<file path="src/rtl/fetch_pkg.sv">
// Shared types for the instruction-fetch front end: FSM state encoding,
// the fetch-queue entry layout and the instruction size.
package fetch_pkg;

    localparam int INSTR_BYTES = 4;

    typedef enum logic [1:0] {
        REQ  = 2'd0,
        WAIT = 2'd1,
        DROP = 2'd2
    } fetch_state_t;

    typedef struct packed {
        logic [31:0] instr;
        logic [31:0] pc;
    } fetch_entry_t;

endpackage

</file>
<file path="src/rtl/adder.sv">
// Plain modular adder shared by the datapath; the sum wraps at 2^WIDTH.
module adder #(
    parameter int WIDTH = 32
) (
    input  logic [WIDTH-1:0] a,
    input  logic [WIDTH-1:0] b,
    output logic [WIDTH-1:0] sum
);

    assign sum = a + b;

endmodule

</file>
<file path="src/rtl/fetch_queue.sv">
// In-order circular FIFO of fetched instructions with flush and occupancy.
// DEPTH must be a power of two so the pointers wrap without extra logic.
module fetch_queue
    import fetch_pkg::*;
#(
    parameter int DEPTH = 2
) (
    input  logic                       clk,
    input  logic                       reset_n,
    input  logic                       push,
    input  fetch_entry_t               push_entry,
    input  logic                       pop,
    input  logic                       flush,
    output fetch_entry_t               head,
    output logic                       empty,
    output logic [$clog2(DEPTH+1)-1:0] count
);

    localparam int PTR_W = $clog2(DEPTH);
    localparam int CNT_W = $clog2(DEPTH + 1);

    fetch_entry_t [DEPTH-1:0] mem_q, mem_d;
    logic [PTR_W-1:0]         wr_ptr_q, wr_ptr_d;
    logic [PTR_W-1:0]         rd_ptr_q, rd_ptr_d;
    logic [CNT_W-1:0]         count_q, count_d;
    logic                     do_pop;

    assign empty  = (count_q == '0);
    assign count  = count_q;
    assign head   = mem_q[rd_ptr_q];
    assign do_pop = pop && !empty;

    always_comb begin
        mem_d    = mem_q;
        wr_ptr_d = wr_ptr_q;
        rd_ptr_d = rd_ptr_q;
        count_d  = count_q;
        if (flush) begin
            wr_ptr_d = '0;
            rd_ptr_d = '0;
            count_d  = '0;
        end else begin
            if (push) begin
                mem_d[wr_ptr_q] = push_entry;
                wr_ptr_d        = wr_ptr_q + 1'b1;
            end
            if (do_pop) begin
                rd_ptr_d = rd_ptr_q + 1'b1;
            end
            if (push && !do_pop) begin
                count_d = count_q + 1'b1;
            end else if (!push && do_pop) begin
                count_d = count_q - 1'b1;
            end
        end
    end

    // Storage is not reset; only the pointers and count define validity.
    always_ff @(posedge clk) begin
        if (!reset_n) begin
            wr_ptr_q <= '0;
            rd_ptr_q <= '0;
            count_q  <= '0;
        end else begin
            wr_ptr_q <= wr_ptr_d;
            rd_ptr_q <= rd_ptr_d;
            count_q  <= count_d;
        end
        mem_q <= mem_d;
    end

endmodule

</file>
<file path="src/rtl/pc_fetch_unit.sv">
// Fetch front end: owns the PC, issues one outstanding request to instruction
// memory, queues returned words for decode and handles redirect flushes.
module pc_fetch_unit
    import fetch_pkg::*;
#(
    parameter logic [31:0] RESET_PC = 32'h0000_0000,
    parameter int          DEPTH    = 2
) (
    input  logic        clk,
    input  logic        reset_n,
    output logic        imem_req,
    output logic [31:0] imem_addr,
    input  logic        imem_gnt,
    input  logic        imem_rvalid,
    input  logic [31:0] imem_rdata,
    input  logic        redirect_valid,
    input  logic [31:0] redirect_pc,
    output logic        out_valid,
    input  logic        out_ready,
    output logic [31:0] out_instr,
    output logic [31:0] out_pc,
    output logic [31:0] out_pc_plus4
);

    localparam int CNT_W = $clog2(DEPTH + 1);

    fetch_state_t     state_q, state_d;
    logic [31:0]      pc_q, pc_d;
    logic [31:0]      tag_q, tag_d;
    logic [31:0]      pc_plus4;
    logic [31:0]      redirect_target;
    logic             granted;
    logic             push;
    logic             q_empty;
    logic [CNT_W-1:0] q_count;
    fetch_entry_t     push_entry;
    fetch_entry_t     head;

    assign redirect_target = redirect_pc & 32'hFFFF_FFFC;
    assign imem_addr       = pc_q;
    assign granted         = imem_req && imem_gnt;
    assign push_entry      = '{instr: imem_rdata, pc: tag_q};

    adder #(.WIDTH(32)) u_pc_adder (
        .a   (pc_q),
        .b   (32'(INSTR_BYTES)),
        .sum (pc_plus4)
    );

    fetch_queue #(.DEPTH(DEPTH)) u_queue (
        .clk        (clk),
        .reset_n    (reset_n),
        .push       (push),
        .push_entry (push_entry),
        .pop        (out_valid && out_ready),
        .flush      (redirect_valid),
        .head       (head),
        .empty      (q_empty),
        .count      (q_count)
    );

    // Head fields read as zero when empty so decode never sees stale storage.
    assign out_valid = !q_empty;
    assign out_instr = out_valid ? head.instr : 32'h0;
    assign out_pc    = out_valid ? head.pc : 32'h0;

    adder #(.WIDTH(32)) u_head_adder (
        .a   (out_pc),
        .b   (32'(INSTR_BYTES)),
        .sum (out_pc_plus4)
    );

    always_ff @(posedge clk) begin
        if (!reset_n) begin
            state_q <= REQ;
            pc_q    <= RESET_PC;
            tag_q   <= '0;
        end else begin
            state_q <= state_d;
            pc_q    <= pc_d;
            tag_q   <= tag_d;
        end
    end

    // Redirect wins everywhere; a response still in flight is marked stale.
    always_comb begin
        state_d = state_q;
        pc_d    = pc_q;
        tag_d   = tag_q;
        push    = 1'b0;
        if (granted) begin
            tag_d = pc_q;
            pc_d  = pc_plus4;
        end
        if (redirect_valid) begin
            pc_d = redirect_target;
        end
        unique case (state_q)
            REQ: begin
                if (granted) begin
                    state_d = redirect_valid ? DROP : WAIT;
                end
            end
            WAIT: begin
                if (imem_rvalid) begin
                    push    = !redirect_valid;
                    state_d = REQ;
                end else if (redirect_valid) begin
                    state_d = DROP;
                end
            end
            DROP: begin
                if (imem_rvalid) begin
                    state_d = REQ;
                end
            end
            default: state_d = REQ;
        endcase
    end

    always_comb begin
        imem_req = 1'b0;
        if (reset_n && (state_q == REQ) && (q_count != CNT_W'(DEPTH))) begin
            imem_req = 1'b1;
        end
    end

endmodule

</file>
<file path="config.mk">
export PLATFORM = ihp-sg13g2
export DESIGN_NAME = pc_fetch_unit
export DESIGN_NICKNAME = d
export VERILOG_FILES = /design/src/rtl/fetch_pkg.sv /design/src/rtl/adder.sv /design/src/rtl/fetch_queue.sv /design/src/rtl/pc_fetch_unit.sv
export SDC_FILE = /design/constraint.sdc
export NUM_CORES = 1
export LEC_CHECK = 0
export ABC_CLOCK_PERIOD_IN_PS = 2540
export BUFFER_PORTS_ARGS = -buffer_cell sg13g2_buf_2
export CORE_MARGIN = 25
export CORE_UTILIZATION = 61
export CTS_CLUSTER_DIAMETER = 100
export CTS_CLUSTER_SIZE = 8
export DETAILED_ROUTE_END_ITERATION = 12
export PLACE_DENSITY = 0.88
export SYNTH_ARGS = -nofsm -noshare
export SYNTH_HDL_FRONTEND = slang
export SYNTH_SLANG_ARGS = --single-unit
</file>
<file path="constraint.sdc">
create_clock -name clk -period 2.54 [get_ports clk]
set_input_delay 0.381 -clock clk [delete_from_list [all_inputs] [get_ports clk]]
set_output_delay 0.381 -clock clk [all_outputs]
set_load 0.01 [all_outputs]
</file>
==> results of run 1 <==
[worst paths after layout]
path / slack [ns] / to / startpoint / depth (start not counted)
worst max register to register: 0.81 / u_queue.mem_q[87] / state_q[1] / 7
worst min-delay path: 0.21 / u_queue.mem_q[37] / imem_rdata[5] / 2
worst max-delay path: 0.12 / out_pc_plus4[21] / u_queue.rd_ptr_q / 10
worst min register to register: 0.30 / state_q[0] / state_q[1] / 1
[synth_stat cells, types with 2 or more instances]
| library cell | number | share of area (%) |
|---|---|---|
| buf_2 | 29 | 1.5 |
| buf_8 | 3 | 0.40 |
| buf_4 | 2 | 0.16 |
| and2_1 | 5 | 0.25 |
| inv_1 | 29 | 0.89 |
| xnor2_1 | 43 | 3.5 |
| a221oi_1 | 7 | 0.57 |
| a21o_1 | 4 | 0.29 |
| nor4_2 | 6 | 0.73 |
| and3_1 | 6 | 0.43 |
| nor2b_1 | 2 | 0.10 |
| o21ai_1 | 29 | 1.5 |
| nor3_2 | 7 | 0.64 |
| dfrbpq_1 | 190 | 52 |
| nand3_1 | 18 | 0.92 |
| mux2_1 | 132 | 13 |
| nor2_1 | 13 | 0.53 |
| and4_1 | 4 | 0.33 |
| nand2b_1 | 84 | 4.3 |
| nor3_1 | 10 | 0.51 |
| or2_1 | 2 | 0.10 |
| a21oi_1 | 114 | 5.8 |
| nor4_1 | 22 | 1.3 |
| nand3b_1 | 6 | 0.43 |
| xor2_1 | 18 | 1.5 |
| buf_1 | 48 | 2.0 |
| nand2_1 | 114 | 4.6 |
| nand4_1 | 12 | 0.73 |
[sequential cells by signal, summed over array words and instances, names as in the netlist]
register,count
state_q,2
u_queue.rd_ptr_q,1
u_queue.count,2
u_queue.mem_q,124
tag_q,30
imem_addr,30
u_queue.wr_ptr_q,1
[routing by layer]
metal	up-vias	GRT usage (%)	wire, µm
Metal2	3642	25.33	20050
Metal4	2	0.1449	924
Metal5	-	0	8
Metal3	201	15.53	16280
Metal1	4173	-	-
[critical path, stage by stage, from the launching register on]
cell	delay, ns
dfrbpq_1	0.26
buf_4	0.16
buf_4	0.13
buf_2	0.11
nand2_1	0.07
a221oi_1	0.21
buf_1	0.13
nand2_1	0.20
nor4_2	0.16
xnor2_1	0.12
buf_2	0.12
[stage by stage]
stage | hold slack (ns) | utilization, % | total power, µW | area [µm²]
floorplan | 0.2628 | - | 4581 | 19230
global placement | 0.2746 | 74.08 | 4690 | 20990
detailed placement | 0.2901 | 74.08 | 4711 | 20990
CTS | 0.1828 | 79.46 | 7482 | 22520
global route | 0.1751 | 79.65 | 7660 | 22570
finish | 0.2072 | 79.65 | 7468 | 22570
[cell families (layout without fill, tap and decap cells)]
group / after synthesis / in the layout / share of synthesized area (%)
AOI/OAI and AO/OA: 156 / 156 / 8.277
and+or+nand+nor: 313 / 313 / 16.13
muxes: 132 / 132 / 13.44
xor gates and xnor gates: 61 / 61 / 4.968
other: 2 / 196 / 0.08145
buffers and inverters: 111 / 374 / 4.877
DFF: 190 / 190 / 52.23
[area by class of cell]
| cell class | instances | area [µm²] | area share [%] |
|---|---|---|---|
| clock inverters | 2 | 10.89 | 0.04823 |
| inverters | 29 | 157.9 | 0.6993 |
| tie cells | 196 | 1422 | 6.302 |
| repair buffers | 294 | 2540 | 11.25 |
| multi-input cells | 662 | 7630 | 33.80 |
| clock buffers | 49 | 1504 | 6.663 |
| flip-flops and latches | 190 | 9308 | 41.23 |
[power breakdown]
| part | internal [µW] | switching, µW |
|---|---|---|
| Sequential | 4270 | 82.4 |
| Combinational | 165 | 172 |
| Clock | 1870 | 905 |
[timing repair]
item / 4_1_cts / 5_1_grt
setup endpoints to repair: 5 / 17
pin swaps: 1 / 4
resized for setup: 1 / 5
setup buffers: 1 / 4
endpoints found under the hold margin: 0 / 0
[cells in the final DEF (no fill, tap or decap), types with 16 or more instances in the layout]
master      n
nand2_1   114
a21oi_1   114
buf_1      88
tiehi     190
inv_1      31
xor2_1     18
nand3_1    18
nand2b_1   84
buf_2     200
buf_16     16
dfrbpq_1  190
o21ai_1    29
buf_8      33
mux2_1    132
xnor2_1    43
nor4_1     22
==> reports/metrics.csv, run 1 <==
metric,value,unit
GRT overflow,0,
post-synth cell types,34,
"Avg Cell Area, Syn",18.47,µm²
placed cell count,1366,
max cap viols,0,
detailed-route DRC error count,0,
Max clock buf depth,3,
"Top FF cell, synth",dfrbpq_1,
achievable clock frequency,412.6,MHz
"Cell Count, Final, Fillers Out",1422,
First-pass DRT Iterations,4,
Mapped Area,17820,µm²
failing checks,fanout limit,
crit start category,flip-flop,
wire length per cell,26.20,µm
clock slew at reported path FFs,0.03,ns
I/O Pins,200,
final hold violations,0,
CTS Buf Count,49,
first-pass GRT wire length,56800,µm
H-tree Lvls,5,
Via density,5.639,
Syn Inst Count,965,
Final ANT Viol Nets,0,
Final setup viols,0,
clock sink count,190,
Die ar.,48810,µm²
vias in the first global route,8234,
minimum clock period,2.424,ns
max-fanout violation count,1,
via count,8018,
initial core utilization,62.88,%
layout net count,1492,
Clock Latency Late Sink,0.37,ns
Layout area overhead,26.66,%
register bit total from synthesis,190,
Leak,0.5208,µW
PortBufs,191,
final slew viol count,0,
CTS tree,built,
largest net degree at the start of global routing,17,
diodes inserted,0,
clock root cell,buf_8,
global placer's final weighted congestion,0.5946,
final WL,37260,µm
"Arr. time, crit path",2.04,ns
clk_skew,0.005704,ns
CP Class,flip-flop to output pin,
Final WS setup,0.1161,ns
Worst-Margin Slew,0.3641,ns
outcome,"complete, but fails checks",
Hold Path Class,input pin to flip-flop,
Die Span Y,220.9,µm
cts hold-fix bufs,0,
setup TNS,0,ns
Final period util,95.43,%
CP endpoint kind,output pin,
Site Rows,44,
Syn. warnings,1,
Initial DRC Count,459,
global-route total usage across every layer,9.988,%
Place WS,0.3461,ns
CP Data Required Time,2.16,ns
Die Wd,220.9,µm
peak supply drop,7290,µV
post-DP HPWL,28770,µm
"Max FO, Critical Path",8,
Rel. slew slack,85.48,%
Core ar.,28340,µm²
initial antenna violation count,0,
Cell Pwr Density,330.8,nW/µm²
tapcell count,0,
share of layout cells above drive strength 1,18.99,%
filler instances,1083,
"Seq/Total Area, Yosys",52.23,%
(Power assumes the default switching activity.)
==> run 2: changes to the inputs <==
==> constraint.sdc (replaced) <==
create_clock -name clk -period 2.54 [get_ports clk]
set_input_delay 0.381 -clock clk [delete_from_list [all_inputs] [get_ports clk]]
set_output_delay 0.381 -clock clk [all_outputs]
set_load 0.1 [all_outputs]
==> reports/metrics.csv, run 2 (synthesis results as in run 1) <==
metric,value,unit
outcome,"complete, but fails checks",
failing checks,fanout limit,
total power,7601,µW
Metal2 Wirelength,20350,µm
Layout area overhead,31.72,%
Clock Latency Late Sink,0.37,ns
clock root cell,buf_8,
CP Class,flip-flop to output pin,
peak supply drop,4737,µV
Site Rows,44,
detailed-route DRC error count,0,
most frequent cells in the layout,"tiehi, dfrbpq_1, buf_2, mux2_1, nand2_1",
PortBufs,191,
Reg area,9310,µm²
clock slew at reported path FFs,0.03,ns
share of layout cells above drive strength 1,20.18,%
"Max FO, Critical Path",8,
setup TNS,0,ns
GRT overflow,0,
clk_skew,0.006316,ns
CTS Buf Count,49,
initial core utilization,62.88,%
"slowest stage delay, CP",0.24,ns
final hold violations,0,
wire length on Metal3,16640,µm
max-fanout violation count,1,
RSZ-0062 raised after global routing,false,
I/O Pins,200,
Die Wd,220.9,µm
smallest hold slack,0.2016,ns
Hold Path Class,input pin to flip-flop,
WP buf/inv,6,
global-route total usage across every layer,10.27,%
critical path's most frequent cell,buf_4,
area occupied by multi-input gates,7704,µm²
Leak,0.5079,µW
via count,8065,
First-pass DRT Iterations,4,
post-DP HPWL,28950,µm
Post-DP Area,21810,µm²
max reg flops,124,
Cell Pwr Density,323.8,nW/µm²
H-tree Lvls,5,
max cap viols,0,
final slew viol count,0,
crit start category,flip-flop,
Worst-Margin Slew,0.3388,ns
Final period util,95.12,%
first-pass GRT wire length,57540,µm
global placer's final weighted congestion,0.5898,
minimum clock period,2.416,ns
Rel. slew slack,86.49,%
Worst path top cell family by delay,buffers and inverters,
Via density,5.652,
layout net count,1497,
Final ANT Viol Nets,0,
final design utilization,82.83,%
Initial DRC Count,557,
fin area,23470,µm²
filler instances,942,
Die Span Y,220.9,µm
"Most flops, register",u_queue.mem_q,
wire length per cell,26.65,µm
initial antenna violation count,0,
final WL,38030,µm
achievable clock frequency,413.9,MHz
highest routed metal layer,Metal4,
CP endpoint kind,output pin,
Max clock buf depth,3,
crit path max-delay cell type,xor2_1,
worst-path cell chain,buf_8 -> buf_4 -> buf_4 -> buf_4 -> nand2b_2 -> a221oi_1 -> buf_2 -> nand3_1 -> nor4_2 -> xor2_1 -> buf_16,
diodes inserted,0,
CTS tree,built,
Routed Metal4 length,1035,µm
vias in the first global route,8274,
cts hold-fix bufs,0,
Die ar.,48810,µm²
largest net degree at the start of global routing,17,
CP Data Required Time,2.16,ns
"most common cell after layout, fill and taps aside",tiehi,
"Arr. time, crit path",2.04,ns
Core ar.,28340,µm²
Final setup viols,0,
tapcell count,0,
clock sink count,190,
[run 2: cell count changes in the layout (fill, tap and decap cells not counted), moves of 2 or more]
cell,before,now
buf_2,200,176
a21oi_2,1,11
nor2_1,13,11
buf_4,6,9
a21oi_1,114,104
nor2_2,0,2
nand2_2,0,2
nand2_1,114,112
buf_1,88,91
buf_16,16,36
buf_8,33,36
[run 2: repair_timing]
| item | in CTS | in global routing |
|---|---|---|
| cloned | 0 | 0 |
| gates resized for setup | 6 | 19 |
| setup endpoints to repair | 6 | 12 |
| pin swaps | 4 | 9 |
| endpoints found under the hold margin | 0 | 0 |
| setup buffers | 1 | 6 |
[run 2: worst paths after layout]
| kind | startpoint | to | slack, ns | depth (start not counted) |
|---|---|---|---|---|
| worst min register to register | state_q[1] | state_q[0] | 0.30 | 1 |
| worst max register to register | state_q[1] | u_queue.mem_q[127] | 0.92 | 7 |
| worst max-delay path | u_queue.rd_ptr_q | out_pc_plus4[31] | 0.12 | 11 |
| worst min-delay path | redirect_pc[4] | imem_addr[4] | 0.20 | 3 |
[run 2: area by class of cell]
| cell class | count | share of cell area [%] |
|---|---|---|
| timing repair buffer | 299 | 14.34 |
| tie | 196 | 6.060 |
| clock buffer | 49 | 6.407 |
| sequential | 190 | 39.66 |
| multi-input combinational | 662 | 32.82 |
| inverter | 29 | 0.6724 |
| clock inverter | 2 | 0.04638 |
[run 2: through the flow]
| step | setup slack, ns | instances |
|---|---|---|
| 2_1_floorplan | -0.2231 | 1159 |
| 4_1_cts | 0.004969 | 1421 |
| 3_5_place_dp | 0.3115 | 1369 |
| 3_3_place_gp | 0.4026 | 1369 |
| 5_1_grt | 0.004985 | 1427 |
| 6_report | 0.1239 | 1427 |
[run 2: layer usage]
metal   GRT usage [%]  vias up
Metal3          16.13      220
Metal1              -     4182
Metal5              0        -
Metal2          25.93     3663
Metal4        0.04528        0
[run 2: worst reg2reg max path, stage by stage, from the launching register on]
cell and delay (ns):
dfrbpq_1 0.20, inv_1 0.05, nand4_1 0.30, inv_1 0.14, nand2_1 0.22, buf_4 0.18
buf_1 0.21, mux2_1 0.19
[run 2: where the power goes]
group          switching [µW]  total [µW]  internal (µW)
sequential               82.0        4350           4270
clock                     913        2780           1870
combinational             296         464            167
total                    1290        7600           6310
==> run 3: changes to the inputs <==
- RECOVER_POWER: not set -> 100
==> reports/metrics.csv, run 3 (synthesis results as in run 1) <==
metric,value,unit
outcome,"complete, but fails checks",
failing checks,fanout limit,
via count,8090,
crit path from,u_queue.rd_ptr_q,
I/O Pins,200,
First-pass DRT Iterations,4,
detailed-route DRC error count,0,
setup TNS,0,ns
post-DP HPWL,28950,µm
"Max FO, Critical Path",8,
most frequent cells in the layout,"tiehi, dfrbpq_1, buf_1, mux2_1, nand2_1",
clock sink count,190,
Final period util,95.30,%
Die Wd,220.9,µm
global-route total usage across every layer,10.27,%
diodes inserted,0,
GRT overflow,0,
initial antenna violation count,0,
final slew viol count,0,
Die Span Y,220.9,µm
wire length per cell,26.75,µm
PortBufs,191,
CP Class,flip-flop to output pin,
minimum clock period,2.421,ns
Hold Path Origin,redirect_pc[4],
peak supply drop,4728,µV
Final ANT Viol Nets,0,
CTS tree,built,
clk_skew,0.006471,ns
final hold violations,0,
Cell Pwr Density,335.3,nW/µm²
Reg2Reg Launch Point,state_q[1],
H-tree Lvls,5,
CTS Buf Count,49,
filler instances,1067,
Leak,0.5157,µW
CP Data Required Time,2.16,ns
Max clock buf depth,3,
Die ar.,48810,µm²
crit start category,flip-flop,
Clock Latency Late Sink,0.37,ns
"Most flops, register",u_queue.mem_q,
"most common cell after layout, fill and taps aside",tiehi,
achievable clock frequency,413.1,MHz
first-pass GRT wire length,57540,µm
clock root cell,buf_8,
share of layout cells above drive strength 1,13.67,%
tapcell count,0,
Final setup viols,0,
initial core utilization,62.88,%
max-fanout violation count,1,
final WL,38170,µm
max reg flops,124,
Layout area overhead,27.06,%
Hold Path Class,input pin to flip-flop,
CP endpoint kind,output pin,
Worst-Margin Slew,0.4817,ns
clock slew at reported path FFs,0.03,ns
Via density,5.669,
total power,7593,µW
Rel. slew slack,80.79,%
Site Rows,44,
layout net count,1497,
Initial DRC Count,515,
vias in the first global route,8274,
"Arr. time, crit path",2.04,ns
largest net degree at the start of global routing,17,
Core ar.,28340,µm²
global placer's final weighted congestion,0.5898,
max cap viols,0,
run 3: cell count changes in the layout (fill, tap and decap cells not counted):
cell    before  now
buf_1       91  184
buf_4        9    6
buf_8       36   34
buf_16      36   19
buf_2      176  105
run 3: per-layer routing:
metal   wire length, µm  GRT usage, %  vias up
Metal2            20480         25.93     3703
Metal3            16740         16.13      208
Metal4              958       0.04528        0
Metal5                0             0        -
Metal1                -             -     4179
run 3: metrics by stage:
stage | worst slack (ns) | cell area [µm²] | util, % | instances | hold slack (ns)
final | 0.1193 | 22640 | 79.90 | 1427 | 0.2007
after global routing | -0.01411 | 22640 | 79.90 | 1427 | 0.1785
after CTS | 0.004969 | 23360 | 82.41 | 1421 | 0.1756
after detailed placement | 0.3115 | 21810 | 76.97 | 1369 | 0.2905
after global placement | 0.4026 | 21810 | 76.97 | 1369 | 0.2735
after floorplan | -0.2231 | 19290 | - | 1159 | 0.2628
run 3: worst paths after layout:
path | cells after the start | endpoint | slack, ns
setup / recovery | 10 | out_pc_plus4[29] | 0.12
hold / removal | 3 | imem_addr[4] | 0.20
setup reg to reg | 7 | u_queue.mem_q[110] | 0.80
hold reg to reg | 1 | state_q[0] | 0.31
run 3: what timing repair did:
| action | 4_1_cts | 5_1_grt |
|---|---|---|
| pin swaps | 4 | 9 |
| gates resized for setup | 6 | 19 |
| setup endpoints to repair | 6 | 12 |
| hold buffers | 0 | 0 |
| setup buffers | 1 | 6 |
run 3: final cells by class:
type	count	area, µm²	area share (%)
multi-input combinational	662	7704	34.02
inverter	29	157.9	0.6971
clock inverter	2	10.89	0.04808
tie	196	1422	6.282
timing repair buffer	299	2535	11.19
clock buffer	49	1504	6.643
sequential	190	9310	41.11
run 3: power breakdown:
group / internal [µW] / switching [µW]
sequential: 4270 / 81.6
clock: 1870 / 912
combinational: 159 / 297
total: 6300 / 1290
run 3: worst max-delay path: stages (launching register included):
cell	delay (ns)
dfrbpq_2	0.20
buf_8	0.08
buf_4	0.11
buf_1	0.09
nand2_1	0.11
a221oi_1	0.19
nand4_1	0.18
buf_4	0.15
nor4_2	0.16
xor2_1	0.15
buf_2	0.24
